## src/rtl/udp_tx_arbiter_if.sv

```systemverilog
// Byte-wide AXI-Stream link with a 12-bit length sideband (tuser).
// master drives the payload; slave returns tready.
interface udp_tx_arbiter_if;
    logic [7:0]  tdata;
    logic        tvalid;
    logic        tlast;
    logic [11:0] tuser;
    logic        tready;

    modport master (
        output tdata,
        output tvalid,
        output tlast,
        output tuser,
        input  tready
    );

    modport slave (
        input  tdata,
        input  tvalid,
        input  tlast,
        input  tuser,
        output tready
    );
endinterface

```

## src/rtl/udp_tx_arbiter.sv

```systemverilog
// Packet-granular round-robin arbiter sharing the UDP transmit path between
// the GPIO AXIS source (s0) and the MM2S DMA source (s1). A grant is held for
// a whole packet, followed by an inter-packet gap; per-source packet counters
// and sticky length-mismatch flags are kept alongside.
module udp_tx_arbiter #(
    parameter int unsigned IFG_CYCLES = 16,
    parameter int unsigned CNT_W      = 16
) (
    input  logic                clk,
    input  logic                reset_n,
    udp_tx_arbiter_if.slave     s0_axis,
    udp_tx_arbiter_if.slave     s1_axis,
    udp_tx_arbiter_if.master    m_axis,
    input  logic                tx_ready,
    output logic [1:0]          grant,
    output logic [CNT_W-1:0]    pkt_cnt0,
    output logic [CNT_W-1:0]    pkt_cnt1,
    output logic [1:0]          len_err,
    input  logic                err_clr
);

    localparam int unsigned GapW = (IFG_CYCLES > 0) ? $clog2(IFG_CYCLES + 1) : 1;

    typedef enum logic [1:0] {
        StIdle,
        StXfer,
        StGap
    } state_e;

    state_e           state_q, state_d;
    logic [1:0]       grant_q, grant_d;
    logic             last_s1_q, last_s1_d;   // 1: source 1 owned the previous packet
    logic [GapW-1:0]  gap_q, gap_d;
    logic [11:0]      byte_q, byte_d;
    logic [11:0]      len_q, len_d;
    logic [CNT_W-1:0] cnt0_q, cnt0_d;
    logic [CNT_W-1:0] cnt1_q, cnt1_d;
    logic [1:0]       err_q, err_d;

    logic             xfer;
    logic             sel_s1;
    logic [7:0]       cur_data;
    logic             cur_valid;
    logic             cur_last;
    logic [11:0]      cur_user;
    logic             hs;
    logic [11:0]      eff_len;
    logic             pick_s1;

    assign xfer   = (state_q == StXfer);
    assign sel_s1 = grant_q[1];

    // Route the granted source onto the master port; everything idles at zero otherwise.
    always_comb begin
        cur_data  = 8'h00;
        cur_valid = 1'b0;
        cur_last  = 1'b0;
        cur_user  = 12'h000;
        if (xfer) begin
            if (sel_s1) begin
                cur_data  = s1_axis.tdata;
                cur_valid = s1_axis.tvalid;
                cur_last  = s1_axis.tlast;
                cur_user  = s1_axis.tuser;
            end else begin
                cur_data  = s0_axis.tdata;
                cur_valid = s0_axis.tvalid;
                cur_last  = s0_axis.tlast;
                cur_user  = s0_axis.tuser;
            end
        end
    end

    assign m_axis.tdata   = cur_data;
    assign m_axis.tvalid  = cur_valid;
    assign m_axis.tlast   = cur_last;
    assign m_axis.tuser   = cur_user;
    assign s0_axis.tready = xfer & ~sel_s1 & m_axis.tready;
    assign s1_axis.tready = xfer &  sel_s1 & m_axis.tready;

    assign hs = cur_valid & m_axis.tready;

    // A single-beat packet has no captured length yet, so use the live tuser.
    assign eff_len = (byte_q == 12'd0) ? cur_user : len_q;

    // Next-state: arbitration, packet bookkeeping and gap countdown.
    always_comb begin
        state_d   = state_q;
        grant_d   = grant_q;
        last_s1_d = last_s1_q;
        gap_d     = gap_q;
        byte_d    = byte_q;
        len_d     = len_q;
        cnt0_d    = cnt0_q;
        cnt1_d    = cnt1_q;
        err_d     = err_clr ? 2'b00 : err_q;
        pick_s1   = 1'b0;

        case (state_q)
            StIdle: begin
                if (tx_ready && (s0_axis.tvalid || s1_axis.tvalid)) begin
                    if (s0_axis.tvalid && s1_axis.tvalid) begin
                        pick_s1 = ~last_s1_q;
                    end else begin
                        pick_s1 = s1_axis.tvalid;
                    end
                    grant_d = pick_s1 ? 2'b10 : 2'b01;
                    byte_d  = 12'd0;
                    state_d = StXfer;
                end
            end
            StXfer: begin
                if (hs) begin
                    if (byte_q == 12'd0) begin
                        len_d = cur_user;
                    end
                    byte_d = byte_q + 12'd1;
                    if (cur_last) begin
                        byte_d = 12'd0;
                        if (sel_s1) begin
                            cnt1_d = cnt1_q + CNT_W'(1);
                        end else begin
                            cnt0_d = cnt0_q + CNT_W'(1);
                        end
                        // A zero length disables the check; a new error beats err_clr.
                        if ((eff_len != 12'd0) && (eff_len != (byte_q + 12'd1))) begin
                            err_d[sel_s1] = 1'b1;
                        end
                        last_s1_d = sel_s1;
                        grant_d   = 2'b00;
                        if (IFG_CYCLES == 0) begin
                            state_d = StIdle;
                        end else begin
                            gap_d   = GapW'(IFG_CYCLES);
                            state_d = StGap;
                        end
                    end
                end
            end
            StGap: begin
                gap_d = gap_q - GapW'(1);
                if (gap_q <= GapW'(1)) begin
                    gap_d   = '0;
                    state_d = StIdle;
                end
            end
            default: begin
                state_d = StIdle;
                grant_d = 2'b00;
            end
        endcase
    end

    // State register; reset aborts any packet in flight.
    always_ff @(posedge clk or negedge reset_n) begin
        if (!reset_n) begin
            state_q   <= StIdle;
            grant_q   <= 2'b00;
            last_s1_q <= 1'b1;
            gap_q     <= '0;
            byte_q    <= 12'd0;
            len_q     <= 12'd0;
            cnt0_q    <= '0;
            cnt1_q    <= '0;
            err_q     <= 2'b00;
        end else begin
            state_q   <= state_d;
            grant_q   <= grant_d;
            last_s1_q <= last_s1_d;
            gap_q     <= gap_d;
            byte_q    <= byte_d;
            len_q     <= len_d;
            cnt0_q    <= cnt0_d;
            cnt1_q    <= cnt1_d;
            err_q     <= err_d;
        end
    end

    assign grant    = grant_q;
    assign pkt_cnt0 = cnt0_q;
    assign pkt_cnt1 = cnt1_q;
    assign len_err  = err_q;

endmodule

```

## src/flat_wrapper.sv

```systemverilog
// flat-port wrapper written by rule: the top's interface ports become plain ports
module udp_tx_arbiter_flat 
#(
    parameter int unsigned IFG_CYCLES = 16,
    parameter int unsigned CNT_W      = 16
)
  (clk, reset_n, tx_ready, grant, pkt_cnt0, pkt_cnt1, len_err, err_clr, s0_axis_tdata, s0_axis_tvalid, s0_axis_tlast, s0_axis_tuser, s0_axis_tready, s1_axis_tdata, s1_axis_tvalid, s1_axis_tlast, s1_axis_tuser, s1_axis_tready, m_axis_tdata, m_axis_tvalid, m_axis_tlast, m_axis_tuser, m_axis_tready);
  udp_tx_arbiter_if s0_axis_i ();
  udp_tx_arbiter_if s1_axis_i ();
  udp_tx_arbiter_if m_axis_i ();
  input  logic clk;
  input  logic reset_n;
  input  logic tx_ready;
  output logic [1:0] grant;
  output logic [CNT_W-1:0] pkt_cnt0;
  output logic [CNT_W-1:0] pkt_cnt1;
  output logic [1:0] len_err;
  input  logic err_clr;
  input wire logic [$bits(s0_axis_i.tdata)-1:0] s0_axis_tdata;
  input wire logic [$bits(s0_axis_i.tvalid)-1:0] s0_axis_tvalid;
  input wire logic [$bits(s0_axis_i.tlast)-1:0] s0_axis_tlast;
  input wire logic [$bits(s0_axis_i.tuser)-1:0] s0_axis_tuser;
  output wire logic [$bits(s0_axis_i.tready)-1:0] s0_axis_tready;
  input wire logic [$bits(s1_axis_i.tdata)-1:0] s1_axis_tdata;
  input wire logic [$bits(s1_axis_i.tvalid)-1:0] s1_axis_tvalid;
  input wire logic [$bits(s1_axis_i.tlast)-1:0] s1_axis_tlast;
  input wire logic [$bits(s1_axis_i.tuser)-1:0] s1_axis_tuser;
  output wire logic [$bits(s1_axis_i.tready)-1:0] s1_axis_tready;
  output wire logic [$bits(m_axis_i.tdata)-1:0] m_axis_tdata;
  output wire logic [$bits(m_axis_i.tvalid)-1:0] m_axis_tvalid;
  output wire logic [$bits(m_axis_i.tlast)-1:0] m_axis_tlast;
  output wire logic [$bits(m_axis_i.tuser)-1:0] m_axis_tuser;
  input wire logic [$bits(m_axis_i.tready)-1:0] m_axis_tready;
  assign s0_axis_i.tdata = s0_axis_tdata;
  assign s0_axis_i.tvalid = s0_axis_tvalid;
  assign s0_axis_i.tlast = s0_axis_tlast;
  assign s0_axis_i.tuser = s0_axis_tuser;
  assign s0_axis_tready = s0_axis_i.tready;
  assign s1_axis_i.tdata = s1_axis_tdata;
  assign s1_axis_i.tvalid = s1_axis_tvalid;
  assign s1_axis_i.tlast = s1_axis_tlast;
  assign s1_axis_i.tuser = s1_axis_tuser;
  assign s1_axis_tready = s1_axis_i.tready;
  assign m_axis_tdata = m_axis_i.tdata;
  assign m_axis_tvalid = m_axis_i.tvalid;
  assign m_axis_tlast = m_axis_i.tlast;
  assign m_axis_tuser = m_axis_i.tuser;
  assign m_axis_i.tready = m_axis_tready;
  udp_tx_arbiter #(.IFG_CYCLES(IFG_CYCLES), .CNT_W(CNT_W)) u_core (.clk(clk), .reset_n(reset_n), .s0_axis(s0_axis_i), .s1_axis(s1_axis_i), .m_axis(m_axis_i), .tx_ready(tx_ready), .grant(grant), .pkt_cnt0(pkt_cnt0), .pkt_cnt1(pkt_cnt1), .len_err(len_err), .err_clr(err_clr));
endmodule
```

## config.mk

```make
export PLATFORM = ihp-sg13g2
export DESIGN_NAME = udp_tx_arbiter_flat
export DESIGN_NICKNAME = d
export VERILOG_FILES = /design/src/rtl/udp_tx_arbiter_if.sv /design/src/rtl/udp_tx_arbiter.sv /design/src/flat_wrapper.sv
export SDC_FILE = /design/constraint.sdc
export NUM_CORES = 1
export LEC_CHECK = 0
export BUFFER_PORTS_ARGS = -buffer_cell sg13g2_buf_2
export CORE_ASPECT_RATIO = 1.2
export CORE_UTILIZATION = 59
export DETAILED_ROUTE_END_ITERATION = 10
export GPL_TIMING_DRIVEN = 0
export PLACE_DENSITY_LB_ADDON = 0.15
export RECOVER_POWER = 25
export SYNTH_ARGS = -nofsm -noshare
export SYNTH_HDL_FRONTEND = slang
export SYNTH_SLANG_ARGS = --single-unit
```

## constraint.sdc

```tcl
create_clock -name clk -period 3.2 [get_ports clk]
set_input_delay 0.48 -clock clk [delete_from_list [all_inputs] [get_ports clk]]
set_output_delay 0.48 -clock clk [all_outputs]
set_load 0.01 [all_outputs]
```

Yosys cells after proc, flatten, opt, wreduce, memory -nomap -nowiden
Index checks and enable logic that the tools add are counted.
Cells by class
  add/subtract/negate cells: 4
  order comparisons: 3
  equality and inequality tests: 7
  muxes and demuxes: 37
  bitwise gates (word level): 9
  reductions and logical operators: 18
Operator list (count)
  2-to-1 mux 12 bit: 6
  adder 16 x 1 -> 16 bit (second input constant): 2
  2-to-1 mux 2 bit: 13
  case mux 12 bit (2 select lines): 1
  2-to-1 mux 8 bit: 2
  AND reduction 4 bit: 4
  2-to-1 mux 5 bit: 3
  adder 12 x 1 -> 12 bit (second input constant): 1
  zero test 12 bit: 1
  != test 12 bit: 1
  case mux 2 bit (3 select lines): 2
  nonzero test 12 bit: 1
  case mux 5 bit (2 select lines): 1
  AND reduction 3 bit: 3
  2-to-1 mux 1 bit: 8
  bitwise AND 1 bit: 5
  less-or-equal comparator 5 x 1 -> 1 bit (second input constant): 1
  subtractor 5 x 1 -> 5 bit (second input constant): 1
  logical AND 1 bit: 4
  != test 2 x 1 -> 1 bit (second input constant): 2
  != test 2 bit (second input constant): 2
  nonzero test 2 bit: 2
  inverter 1 bit: 3
  == test 2 x 1 -> 1 bit (second input constant): 1
  other kinds (8): 8
Storage, ports and cells
  bits in registers: 68
  input bits: 49
  logic and storage cells: 87

Logic depth before layout (Yosys ltp)
Gate-level depths: netlist (run 1).
  depth in word-level cells: 9
  gate-level depth with buffers: 13
  mapped depth without buffers: 8

Worst setup path before layout (run 1)
OpenSTA, ideal clock, no wires.
  path kind: input -> register
  from: in s0_axis_tlast
  to: reg u_core.cnt0_q[15], in the netlist u_core.pkt_cnt0[15]
  setup time: 0.124 ns
  arrival time: 1.717 ns
  required time: 3.076 ns
  setup slack: 1.359 ns
  stages: 10
  path buffers: 2
  cell sequence: nor2b_1 -> and4_1 -> buf_8 -> and4_1 -> buf_8 -> nand4_1 -> nor2_2 -> nand4_1 -> nor2_2 -> xor2_1
On the way
  word-level cells in the longest chain between the ends: 3
Ends and longest elaborated chain
  start, declared: line flat_wrapper.sv:21  | input wire logic [$bits(s0_axis_i.tlast)-1:0] s0_axis_tlast;
  2-to-1 mux 1 bit: line udp_tx_arbiter.sv:60  | if (sel_s1) begin
  2-to-1 mux 1 bit: line udp_tx_arbiter.sv:59  | if (xfer) begin
  AND reduction 4 bit (no source line)
  end signal, assigned: line udp_tx_arbiter.sv:173  | cnt0_q <= cnt0_d;
  end, declared: line udp_tx_arbiter.sv:36  | logic [CNT_W-1:0] cnt0_q, cnt0_d;
No other way between the ends.
A chain may end at the register's enable or synchronous reset.

Worst setup path in the final report (run 1)
  from: reg u_core.state_q[0]
  to: reg u_core.cnt0_q[15], in the netlist u_core.pkt_cnt0[15]
On the way
  word-level cells in the longest chain between the ends: 4
  elaborated cells between the ends (all ways): 5
  those cells by class: 1 x eq/ne; 2 x mux; 1 x bitwise; 1 x reduce/logical
Ends and longest elaborated chain
  start, declared: line udp_tx_arbiter.sv:30  | state_e state_q, state_d;
  start signal, assigned: line udp_tx_arbiter.sv:157  | state_q <= StIdle;
  start signal, assigned: line udp_tx_arbiter.sv:167  | state_q <= state_d;
  == test 2 x 1 -> 1 bit (*): line udp_tx_arbiter.sv:50, udp_tx_arbiter.sv:99
  2-to-1 mux 1 bit: line udp_tx_arbiter.sv:59
  bitwise AND 1 bit: line udp_tx_arbiter.sv:81  | assign hs = cur_valid & m_axis.tready;
  AND reduction 4 bit (no source line) (*)
Mark *: on every way between the ends. The rest lies on a longest branch, timed or not.

==> results of run 1 <==
==> layout make-up <==
cell class              count  area (sq um)  area share [%]
plain buffers              32           421            4.70
clock buffers              17           392            4.37
clock inverters            12          65.3           0.729
inverters                  15          81.6           0.911
multi-input cells         325          3490            38.9
flip-flops and latches     68          3330            37.2
repair buffers            136          1180            13.2
==> layout by cell type, fill, tap and decap left out, drive strengths merged, types with 15 or more instances in the layout <==
master  count
xnor2      26
dfrbpq     68
nand2      50
nor3       15
o21ai      35
mux2       29
xor2       15
buf       185
nand2b     29
inv        27
nand3      18
a21oi      25
==> per-stage QoR <==
step	cells	utilization, %
finish	605	75.5
global route	605	75.5
CTS	605	75.5
detailed placement	576	71.7
global placement	548	70.0
floorplan	440	-
==> layer usage <==
layer   wire (microns)  track usage (%)
Metal5               0                0
Metal4             738            0.495
Metal3            6600             15.2
Metal2            7390             23.4
==> how the worst max path moves through the flow <==
stage / slack, ns / endpoint / start / cells past startpoint
final: 0.93 / u_core.pkt_cnt0[15]$_DFFE_PN0P_ / u_core.state_q[0]$_DFFE_PN0P_ / 14
after global routing: 0.76 / u_core.pkt_cnt0[15]$_DFFE_PN0P_ / u_core.state_q[0]$_DFFE_PN0P_ / 14
after CTS: 0.93 / u_core.pkt_cnt0[15]$_DFFE_PN0P_ / u_core.state_q[0]$_DFFE_PN0P_ / 14
after detailed placement: 0.95 / u_core.pkt_cnt0[15]$_DFFE_PN0P_ / s1_axis_tvalid / 12
after global placement: 1.16 / u_core.pkt_cnt0[15]$_DFFE_PN0P_ / s0_axis_tvalid / 11
after floorplan: 1.36 / u_core.pkt_cnt0[15]$_DFFE_PN0P_ / s0_axis_tlast / 10
==> worst max-delay path, cell delays in order (launching register included) <==
cell and delay (ns):
sg13g2_dfrbpq_1 0.21, sg13g2_buf_16 0.09, sg13g2_buf_1 0.15, sg13g2_nor2b_2 0.16
sg13g2_buf_8 0.09, sg13g2_and4_1 0.17, sg13g2_buf_8 0.08, sg13g2_buf_1 0.17
sg13g2_and4_1 0.22, sg13g2_buf_8 0.09, sg13g2_nand4_1 0.18, sg13g2_nor2_2 0.15
sg13g2_nand4_1 0.21, sg13g2_nor2_2 0.09, sg13g2_xor2_1 0.11
==> logic make-up (layout without fill, tap and decap cells) <==
| group | count (synthesis) | after routing | share of synthesized area [%] |
|---|---|---|---|
| AOI/OAI and AO/OA | 71 | 71 | 9.31 |
| DFF | 68 | 68 | 45.5 |
| buffers and inverters | 47 | 212 | 6.86 |
| xor gates and xnor gates | 41 | 41 | 8.12 |
| and+or+nand+nor | 184 | 184 | 23.0 |
| muxes | 29 | 29 | 7.18 |
==> cell usage after synthesis (12+ instances only) <==
cell type	count	share of area (%)
sg13g2_dfrbpq_1	68	45
sg13g2_nand2_1	50	5.0
sg13g2_o21ai_1	35	4.3
sg13g2_mux2_1	29	7.2
sg13g2_nand2b_1	29	3.6
sg13g2_xnor2_1	26	5.2
sg13g2_a21oi_1	25	3.1
sg13g2_nand3_1	18	2.2
sg13g2_inv_1	15	1.1
sg13g2_xor2_1	15	3.0
sg13g2_nor4_1	14	2.1
sg13g2_and2_1	13	1.6
sg13g2_nor3_1	13	1.6
sg13g2_buf_1	12	1.2
==> sequential cells by signal, indices dropped and copies added (netlist names) <==
register          flops
u_core.len_q         12
u_core.last_s1_q      1
u_core.gap_q          5
u_core.grant          2
u_core.len_err        2
u_core.pkt_cnt0      16
u_core.pkt_cnt1      16
u_core.byte_q        12
u_core.state_q        2
==> power breakdown <==
group / switching (W) / internal [W]
Clock: 0.000240 / 0.000387
Combinational: 0.000590 / 0.000617
Sequential: 0.0000920 / 0.00139
==> Flow_metrics.wiki, run 1 <==
{| class="wikitable"
! Metric !! Value
|-
| Number of antenna cells inserted || 0
|-
| Seq/Total Area, Yosys || 45.5%
|-
| Total power consumption of the routed design || 0.00332 W
|-
| Die ar. || 0.0215 sq mm
|-
| Category of the worst setup path launch point || register
|-
| Setup slack at placement || 0.951 ns
|-
| Transition time at the pin with the least slew margin || 0.521 ns
|-
| Total via count in the routed design || 3644
|-
| Distinct cells, synth || 32
|-
| Core area || 0.0119 sq mm
|-
| Final std cell area, no fill || 0.00896 sq mm
|-
| Relative max-transition margin || 79.2%
|-
| Chip width || 137 microns
|-
| FF-to-FF path depth || 14
|-
| Num rows || 31
|-
| TritonCTS clock tree || built
|-
| Static Leakage || 249 nW
|-
| Routed Wire Length || 14700 microns
|-
| Worst reg-to-reg setup slack || 0.93 ns
|-
| Pin count of the biggest net entering global routing || 17
|-
| Setup repair after global routing missed its margin || no
|-
| Worst-Skew Late Latency || 0.34 ns
|-
| Gate count after technology mapping || 440
|-
| Global route total overflow || 0
|-
| Cell area after technology mapping || 0.00732 sq mm
|-
| CTS H-tree lvls || 4
|-
| CTS buffer count || 17
|-
| Required time at the worst-slack endpoint || 3.41 ns
|-
| YS warnings || 1
|-
| Synth Flop Type || sg13g2_dfrbpq_1
|-
| Number of top-level design ports || 109
|-
| Startpoint of the worst-slack reg-to-reg timing path || u_core.state_q[0]$_DFFE_PN0P_
|-
| Cts hold-fix bufs || 0
|-
| Worst endpoint data arrival time || 2.48 ns
|-
| Placer congestion estimate || 0.603
|-
| IO Port Bufs || 108
|-
| First-pass GRT wire length || 23200 microns
|-
| Crit Reg-Reg Endpoint || u_core.pkt_cnt0[15]$_DFFE_PN0P_
|-
| Worst Hold Class || reg -> reg
|-
| Maximum operating frequency || 0.440 GHz
|-
| Synth-to-Final Area Change || 22.4%
|-
| DRT Pass-1 Iters || 4
|-
| Initial detailed-routing violation count || 216
|-
| Dpl cell area || 0.00851 sq mm
|-
| Worst path setup slack after routing || 0.927 ns
|-
| Final worst clock skew || 0.0109 ns
|-
| Vias in the first global route || 3732
|-
| Fraction of the cycle the final worst path needs || 71.0%
|-
| Half-perimeter wire length of the detailed placement result || 11800 microns
|-
| Remaining design rule violation count || 0
|-
| Die height || 157 microns
|-
| Failing checks || max-fanout violations
|-
| Cells on Worst Hold Path || 1
|-
| Setup-violating endpoint count in the final report || 0
|-
| Setup TNS || 0 ns
|-
| Proportion of layout cells with a drive suffix above 1 || 25.0%
|-
| Initial Utilization || 61.7%
|-
| Remaining antenna violation count || 0
|-
| Capturing element type of the critical path || register
|-
| Number of max-cap violations || 0
|-
| Final worst path period need || 2.27 ns
|-
| Number of antenna violations at the first check in global routing || 0
|-
| Setup Fix Bufs, Post-CTS || 0
|-
| Overall Global Routing Usage || 9.56%
|-
| Filler cell count || 510
|-
| Hold Fails Final Rpt || 0
|-
| Net total in the final layout || 644
|-
| Flops & latches, synth || 68
|-
| Max Slew Vio Count || 0
|-
| Cell at the root of the clock tree || sg13g2_buf_4
|-
| Result of the run || finished with violations
|-
| Net count after synthesis || 489
|-
| # clock sinks || 68
|-
| Number of max-fanout violations in the final report || 1
|-
| Number of tap instances || 0
|-
| Hold Path Origin || u_core.pkt_cnt0[15]$_DFFE_PN0P_
|-
| VDD IR max || 5.08 mV
|-
| Cts repair resizes || 0
|-
| Maximum fanout along the worst path || 8
|-
| Routed len/inst || 24.3 microns
|-
| Maximum clock path buffer count || 2
|-
| Min Hold Slack || 0.279 ns
|-
| Clock Pin Slew Worst Setup and Hold Paths || 0.03 ns
|-
| Post-synthesis area per instance || 16.6 sq um
|-
| Hold Path End || u_core.pkt_cnt0[15]$_DFFE_PN0P_
|-
| Power density of the placed cells || 370 mW/mm^2
|-
| Crit path kind || reg -> reg
|-
| Detail-routed via count per cell || 6.02
|}
(Power assumes the default switching activity.)
==> run 2: changes to the inputs <==
- CORE_UTILIZATION: 59 -> 50
- clock period: 3.2 -> 1.9 ns (I/O delays scaled with it)
==> Flow_metrics.wiki, run 2 (synthesis results as in run 1) <==
{| class="wikitable"
! Metric !! Value
|-
| Most common cell after layout, fill and taps aside || sg13g2_buf_2
|-
| Cts hold-fix bufs || 0 (unchanged)
|-
| Crit Reg-Reg Endpoint || u_core.pkt_cnt0[2]$_DFFE_PN0P_
|-
| Remaining design rule violation count || 0 (unchanged)
|-
| Worst path setup slack after routing || 0.0723 ns (-0.854 ns)
|-
| Maximum operating frequency || 0.547 GHz (+24%)
|-
| Final Util || 66.6% (-8.9 points)
|-
| Worst endpoint data arrival time || 2.04 ns (-0.44 ns)
|-
| Net total in the final layout || 677 (+5.1%)
|-
| Worst Hold Class || in -> reg
|-
| Worst-Skew Late Latency || 0.33 ns (about the same)
|-
| Routed Wire Length || 15900 microns (+8.1%)
|-
| Capturing element type of the critical path || register
|-
| Setup-violating endpoint count in the final report || 0 (unchanged)
|-
| Num rows || 34 (+9.7%)
|-
| Final worst clock skew || 0.00826 ns (-0.00260 ns)
|-
| Clock Pin Slew Worst Setup and Hold Paths || 0.03 ns (about the same)
|-
| Vias in the first global route || 3802 (+1.9%)
|-
| Cells on Worst Hold Path || 3 (+2)
|-
| TritonCTS clock tree || built
|-
| Maximum clock path buffer count || 2 (unchanged)
|-
| Hold Path Origin || err_clr
|-
| Static Leakage || 361 nW (+45%)
|-
| CTS H-tree lvls || 4 (unchanged)
|-
| Core area || 0.0141 sq mm (+19%)
|-
| Finished Layout Cells || 638 (+5.5%)
|-
| Routed len/inst || 25.0 microns (+2.5%)
|-
| CTS buffer count || 17 (unchanged)
|-
| Placer congestion estimate || 0.600 (-0.45%)
|-
| Total via count in the routed design || 3737 (+2.6%)
|-
| Cell at the root of the clock tree || sg13g2_buf_4
|-
| Number of antenna cells inserted || 0 (unchanged)
|-
| Setup repair after global routing missed its margin || yes
|-
| Final worst path period need || 1.83 ns (-0.446 ns)
|-
| First-pass GRT wire length || 24400 microns (+4.9%)
|-
| Net Sw Frac || 28.1% (+0.36 points)
|-
| Min Hold Slack || 0.151 ns (-0.129 ns)
|-
| Most frequent cells in the layout || sg13g2_buf_2 (124), sg13g2_dfrbpq_1 (67), sg13g2_buf_1 (60)
|-
| Number of top-level design ports || 109 (unchanged)
|-
| Transition time at the pin with the least slew margin || 0.382 ns (-0.139 ns)
|-
| DRT Pass-1 Iters || 4 (unchanged)
|-
| Remaining antenna violation count || 0 (unchanged)
|-
| Result of the run || finished with violations
|-
| Startpoint of the worst-slack reg-to-reg timing path || u_core.state_q[0]$_DFFE_PN0P_
|-
| VDD IR max || 10.0 mV (+98%)
|-
| Flop pwr share || 42.8% (-1.9 points)
|-
| Hold Path End || u_core.len_err[1]$_DFF_PN0_
|-
| Overall Global Routing Usage || 8.77% (-0.79 points)
|-
| Worst reg-to-reg setup slack || 0.07 ns (-0.85 ns)
|-
| Max Slew Vio Count || 0 (unchanged)
|-
| Die height || 168 microns (+6.7%)
|-
| Pin count of the biggest net entering global routing || 17 (unchanged)
|-
| Initial detailed-routing violation count || 148 (-31%)
|-
| Proportion of layout cells with a drive suffix above 1 || 28.2% (+3.3 points)
|-
| Number of max-cap violations || 0 (unchanged)
|-
| Relative max-transition margin || 84.8% (+5.5 points)
|-
| Setup TNS || 0 ns (unchanged)
|-
| IO Port Bufs || 108 (unchanged)
|-
| Power density of the placed cells || 622 mW/mm^2 (+68%)
|-
| Failing checks || max-fanout violations
|-
| Category of the worst setup path launch point || register
|-
| Detail-routed via count per cell || 5.86 (-2.8%)
|-
| Part of the power in combinational logic || 39.0% (+2.6 points)
|-
| Design internal power || 0.00421 W (+75%)
|-
| Required time at the worst-slack endpoint || 2.11 ns (-1.30 ns)
|-
| Count of placed standard cells including taps || 575 (-0.17%)
|-
| Synth-to-Final Area Change || 28.5%
|-
| Crit path kind || reg -> reg
|-
| Routed length on Metal2 || 8150 microns (+10%)
|-
| Maximum fanout along the worst path || 8 (unchanged)
|-
| Switch Pwr || 0.00165 W (+79%)
|-
| WL Metal4 || 684 microns (-7.3%)
|-
| Chip width || 145 microns (+6.4%)
|-
| Initial Utilization || 51.8% (-9.9 points)
|-
| FF-to-FF path depth || 18 (+4)
|-
| Setup slack at placement || -0.359 ns (-1.31 ns)
|-
| Detailed-routed wire length on Metal3 || 7090 microns (+7.4%)
|-
| Fraction of the cycle the final worst path needs || 96.2% (+25 points)
|-
| Global route total overflow || 0 (unchanged)
|-
| Hold Fails Final Rpt || 0 (unchanged)
|-
| Half-perimeter wire length of the detailed placement result || 12300 microns (+4.2%)
|-
| Number of tap instances || 0 (unchanged)
|-
| Number of antenna violations at the first check in global routing || 0 (unchanged)
|-
| Number of max-fanout violations in the final report || 1 (unchanged)
|-
| # clock sinks || 68 (unchanged)
|-
| Clock network power share || 18.2% (-0.7 points)
|-
| Die ar. || 0.0244 sq mm (+14%)
|}
==> run 2: cell types whose count changed in the layout (fill, tap and decap cells not counted), moves of 2 or more <==
| cell | previous run | this run |
|---|---|---|
| sg13g2_and4_2 | 0 | 2 |
| sg13g2_buf_8 | 20 | 22 |
| sg13g2_and4_1 | 5 | 3 |
| sg13g2_nor4_1 | 14 | 10 |
| sg13g2_a21oi_2 | 0 | 7 |
| sg13g2_buf_4 | 5 | 9 |
| sg13g2_a21oi_1 | 25 | 18 |
| sg13g2_buf_2 | 118 | 124 |
| sg13g2_nor4_2 | 0 | 4 |
| sg13g2_buf_1 | 40 | 60 |
==> run 2: metal layers <==
layer | track usage (%) | vias to the layer above | share of wire [%]
Metal1 | - | 1950 | -
Metal2 | 21.6 | 1695 | 51
Metal3 | 13.9 | 92 | 45
Metal4 | 0.645 | 0 | 4.3
Metal5 | 0 | - | 0
==> run 2: area by class of cell <==
class	count	area, sq um
Fill cell	691	4710
Multi-Input combinational cell	325	3590
Sequential cell	68	3330
Timing Repair Buffer	172	1560
Buffer	29	397
Clock buffer	17	392
Inverter	15	81.6
Clock inverter	12	65.3
==> run 2: metrics by stage <==
stage	cell area [sq um]	power (W)
floorplan	7320	0.00392
global placement	8300	0.00444
detailed placement	8500	0.00457
CTS	9070	0.00570
global route	9410	0.00616
finish	9410	0.00585
==> run 2: worst max-delay path by stage <==
stage | start | endpoint | slack, ns | cells past startpoint
after floorplan | u_core.state_q[0]$_DFFE_PN0P_ | u_core.pkt_cnt0[15]$_DFFE_PN0P_ | 0.18 | 12
after global placement | s1_axis_tvalid | u_core.pkt_cnt0[15]$_DFFE_PN0P_ | 0.06 | 11
after detailed placement | u_core.state_q[0]$_DFFE_PN0P_ | u_core.pkt_cnt0[15]$_DFFE_PN0P_ | -0.36 | 14
after CTS | u_core.state_q[0]$_DFFE_PN0P_ | u_core.pkt_cnt0[15]$_DFFE_PN0P_ | -0.002 | 14
after global routing | u_core.state_q[0]$_DFFE_PN0P_ | u_core.gap_q[3]$_DFFE_PN0P_ | -0.03 | 13
final | u_core.state_q[0]$_DFFE_PN0P_ | u_core.pkt_cnt0[2]$_DFFE_PN0P_ | 0.07 | 18
==> run 2: repair_timing <==
action | in CTS | in global routing
resized for setup | 16 | 27
endpoints found under the setup margin | 38 | 27
setup buffers | 6 | 31
pin swaps | 9 | 16
==> run 2: power by group through the flow <==
stage	Combinational (W)	Clock (W)	Sequential, W
2_1_floorplan	0.00142	0	0.00250
3_3_place_gp	0.00192	0	0.00251
3_5_place_dp	0.00205	0	0.00252
4_1_cts	0.00211	0.00109	0.00250
5_1_grt	0.00248	0.00115	0.00253
6_report	0.00228	0.00106	0.00251
==> run 2: critical path, cell delays in order (launching register included) <==
cell             delay (ns)
sg13g2_dfrbpq_2        0.20
sg13g2_buf_16          0.07
sg13g2_buf_4           0.10
sg13g2_nor2b_2         0.12
sg13g2_buf_8           0.09
sg13g2_and4_2          0.18
sg13g2_buf_1           0.08
sg13g2_buf_1           0.07
sg13g2_buf_1           0.06
sg13g2_buf_1           0.06
sg13g2_buf_1           0.06
sg13g2_buf_1           0.07
sg13g2_buf_1           0.08
sg13g2_buf_1           0.06
sg13g2_buf_1           0.06
sg13g2_buf_1           0.06
sg13g2_buf_1           0.07
sg13g2_nand3_1         0.09
sg13g2_xnor2_1         0.10
==> run 3: changes to the inputs <==
- CORE_ASPECT_RATIO: 1.2 -> unset
==> Flow_metrics.wiki, run 3 (synthesis results as in run 1) <==
{| class="wikitable"
! Metric !! Value
|-
| Routed Wire Length || 15700 microns (-1.6%)
|-
| Maximum fanout along the worst path || 8 (unchanged)
|-
| Static Leakage || 360 nW (-0.35%)
|-
| Count of placed standard cells including taps || 576 (+0.17%)
|-
| Min Hold Slack || 0.170 ns (+0.0188 ns)
|-
| Initial Utilization || 51.9% (about the same)
|-
| # clock sinks || 68 (unchanged)
|-
| Area of the multi-input gates || 0.00355 sq mm (-0.96%)
|-
| Setup-violating endpoint count in the final report || 0 (unchanged)
|-
| Num rows || 31 (-8.8%)
|-
| Fraction of the cycle the final worst path needs || 94.9% (-1.3 points)
|-
| Core area || 0.0141 sq mm (about the same)
|-
| Worst endpoint data arrival time || 2.01 ns (-0.03 ns)
|-
| Final worst path period need || 1.80 ns (-0.0242 ns)
|-
| Transition time at the pin with the least slew margin || 0.420 ns (+0.0375 ns)
|-
| Most common cell after layout, fill and taps aside || sg13g2_buf_2
|-
| Die height || 156 microns (-6.9%)
|-
| Initial detailed-routing violation count || 244 (+65%)
|-
| Hold Fails Final Rpt || 0 (unchanged)
|-
| TritonCTS clock tree || built
|-
| Detail-routed via count per cell || 5.79 (-1.1%)
|-
| Final worst clock skew || 0.00453 ns (-0.00373 ns)
|-
| Chip width || 156 microns (+7.2%)
|-
| Most frequent cells in the layout || sg13g2_buf_2 (125), sg13g2_dfrbpq_1 (67), sg13g2_buf_1 (58)
|-
| Maximum clock path buffer count || 2 (unchanged)
|-
| DRT Pass-1 Iters || 4 (unchanged)
|-
| CTS buffer count || 17 (unchanged)
|-
| Number of antenna cells inserted || 0 (unchanged)
|-
| Global route total overflow || 0 (unchanged)
|-
| Number of antenna violations at the first check in global routing || 0 (unchanged)
|-
| Result of the run || finished with violations
|-
| Relative max-transition margin || 83.3% (-1.5 points)
|-
| Overall Global Routing Usage || 8.62% (-0.15 points)
|-
| IO Port Bufs || 108 (unchanged)
|-
| Total via count in the routed design || 3684 (-1.4%)
|-
| Number of max-fanout violations in the final report || 1 (unchanged)
|-
| Cell at the root of the clock tree || sg13g2_buf_4
|-
| Setup TNS || 0 ns (unchanged)
|-
| Cts hold-fix bufs || 0 (unchanged)
|-
| Setup repair after global routing missed its margin || yes
|-
| Dpl cell area || 0.00851 sq mm (about the same)
|-
| Maximum operating frequency || 0.554 GHz (+1.3%)
|-
| VDD IR max || 6.37 mV (-37%)
|-
| Worst-Skew Late Latency || 0.33 ns (about the same)
|-
| Failing checks || max-fanout violations
|-
| Remaining antenna violation count || 0 (unchanged)
|-
| Number of tap instances || 0 (unchanged)
|-
| Final std cell area, no fill || 0.00938 sq mm (-0.39%)
|-
| Number of top-level design ports || 109 (unchanged)
|-
| Remaining design rule violation count || 0 (unchanged)
|-
| Power density of the placed cells || 620 mW/mm^2 (-0.22%)
|-
| Category of the worst setup path launch point || register
|-
| Crit path kind || reg -> reg
|-
| Vias in the first global route || 3658 (-3.8%)
|-
| Max Slew Vio Count || 0 (unchanged)
|-
| Clock Pin Slew Worst Setup and Hold Paths || 0.03 ns (about the same)
|-
| Capturing element type of the critical path || register
|-
| Finished Layout Cells || 636 (-0.31%)
|-
| Worst Hold Class || in -> reg
|-
| Half-perimeter wire length of the detailed placement result || 12100 microns (-1.4%)
|-
| Number of max-cap violations || 0 (unchanged)
|-
| First-pass GRT wire length || 23900 microns (-2.0%)
|-
| Die ar. || 0.0243 sq mm (-0.14%)
|-
| Net total in the final layout || 675 (-0.30%)
|-
| CTS H-tree lvls || 4 (unchanged)
|-
| Routed len/inst || 24.6 microns (-1.3%)
|-
| Proportion of layout cells with a drive suffix above 1 || 27.4% (-0.85 points)
|-
| Required time at the worst-slack endpoint || 2.11 ns (about the same)
|-
| Filler cell count || 714 (+3.3%)
|-
| Placer congestion estimate || 0.583 (-2.9%)
|-
| Sequential cell area || 0.00333 sq mm (unchanged)
|-
| Pin count of the biggest net entering global routing || 17 (unchanged)
|-
| Synth-to-Final Area Change || 28.0%
|}
[run 3: cell types whose count changed in the layout (fill, tap and decap cells not counted), moves of 2 or more]
cell and change:
sg13g2_a21oi_1 +4, sg13g2_and4_2 -2, sg13g2_buf_1 -2, sg13g2_and4_1 +2, sg13g2_a21oi_2 -4, sg13g2_buf_4 -3, sg13g2_buf_8 +2
[run 3: critical path, stage by stage (launching register included)]
cell and delay (ns):
sg13g2_dfrbpq_1 0.17, sg13g2_buf_4 0.07, sg13g2_buf_8 0.08, sg13g2_nor4_2 0.15, sg13g2_nand3_1 0.12, sg13g2_buf_4 0.11, sg13g2_buf_8 0.08, sg13g2_buf_16 0.08
sg13g2_mux2_1 0.12, sg13g2_o21ai_1 0.12, sg13g2_mux2_1 0.19, sg13g2_a22oi_1 0.11, sg13g2_and4_1 0.19, sg13g2_o21ai_1 0.08
[run 3: timing repair]
action                     4_1_cts  5_1_grt
setup buffers                    5       28
pin swaps                       11       18
resized for setup               19       20
setup endpoints to repair       34       31
[run 3: layer usage]
metal   wire length [microns]  vias to the layer above  global-route usage, %
Metal5                      0                        -                      0
Metal4                    396                        0                      0
Metal3                   6610                       78                   13.4
Metal2                   8670                     1663                   22.1
Metal1                      -                     1943                      -
[run 3: area by class of cell]
class / instances / area share (%)
Multi-Input combinational cell: 325 / 37.9
Clock buffer: 17 / 4.18
Inverter: 15 / 0.871
Timing Repair Buffer: 168 / 16.7
Sequential cell: 68 / 35.5
Clock inverter: 12 / 0.696
Buffer: 31 / 4.10
[run 3: worst paths after layout]
| kind | slack (ns) | depth (start not counted) | end | startpoint |
|---|---|---|---|---|
| max | 0.1 | 13 | u_core.len_err[0]$_DFF_PN0_ | u_core.byte_q[5]$_DFFE_PN0P_ |
| min | 0.17 | 3 | u_core.len_err[1]$_DFF_PN0_ | err_clr |
| max reg2reg | 0.1 | 13 | u_core.len_err[0]$_DFF_PN0_ | u_core.byte_q[5]$_DFFE_PN0P_ |
| min reg2reg | 0.29 | 1 | u_core.pkt_cnt1[15]$_DFFE_PN0P_ | u_core.pkt_cnt1[15]$_DFFE_PN0P_ |
| max in group asynchronous | 0.82 | 5 | u_core.pkt_cnt1[13]$_DFFE_PN0P_ | reset_n |
| min in group asynchronous | 0.37 | 2 | u_core.byte_q[8]$_DFFE_PN0P_ | reset_n |
[run 3: stage by stage]
step / total power [W] / setup slack [ns] / util [%]
2_1_floorplan: 0.00392 / 0.183 / -
3_3_place_gp: 0.00445 / 0.0572 / 58.8
3_5_place_dp: 0.00456 / -0.376 / 60.3
4_1_cts: 0.00569 / 0.00185 / 64.4
5_1_grt: 0.00612 / -0.0330 / 66.4
6_report: 0.00582 / 0.0966 / 66.4
[run 3: power breakdown]
part | internal [W] | switching [W]
combinational | 0.00119 | 0.00107
sequential | 0.00235 | 0.000152
clock | 0.000652 | 0.000407
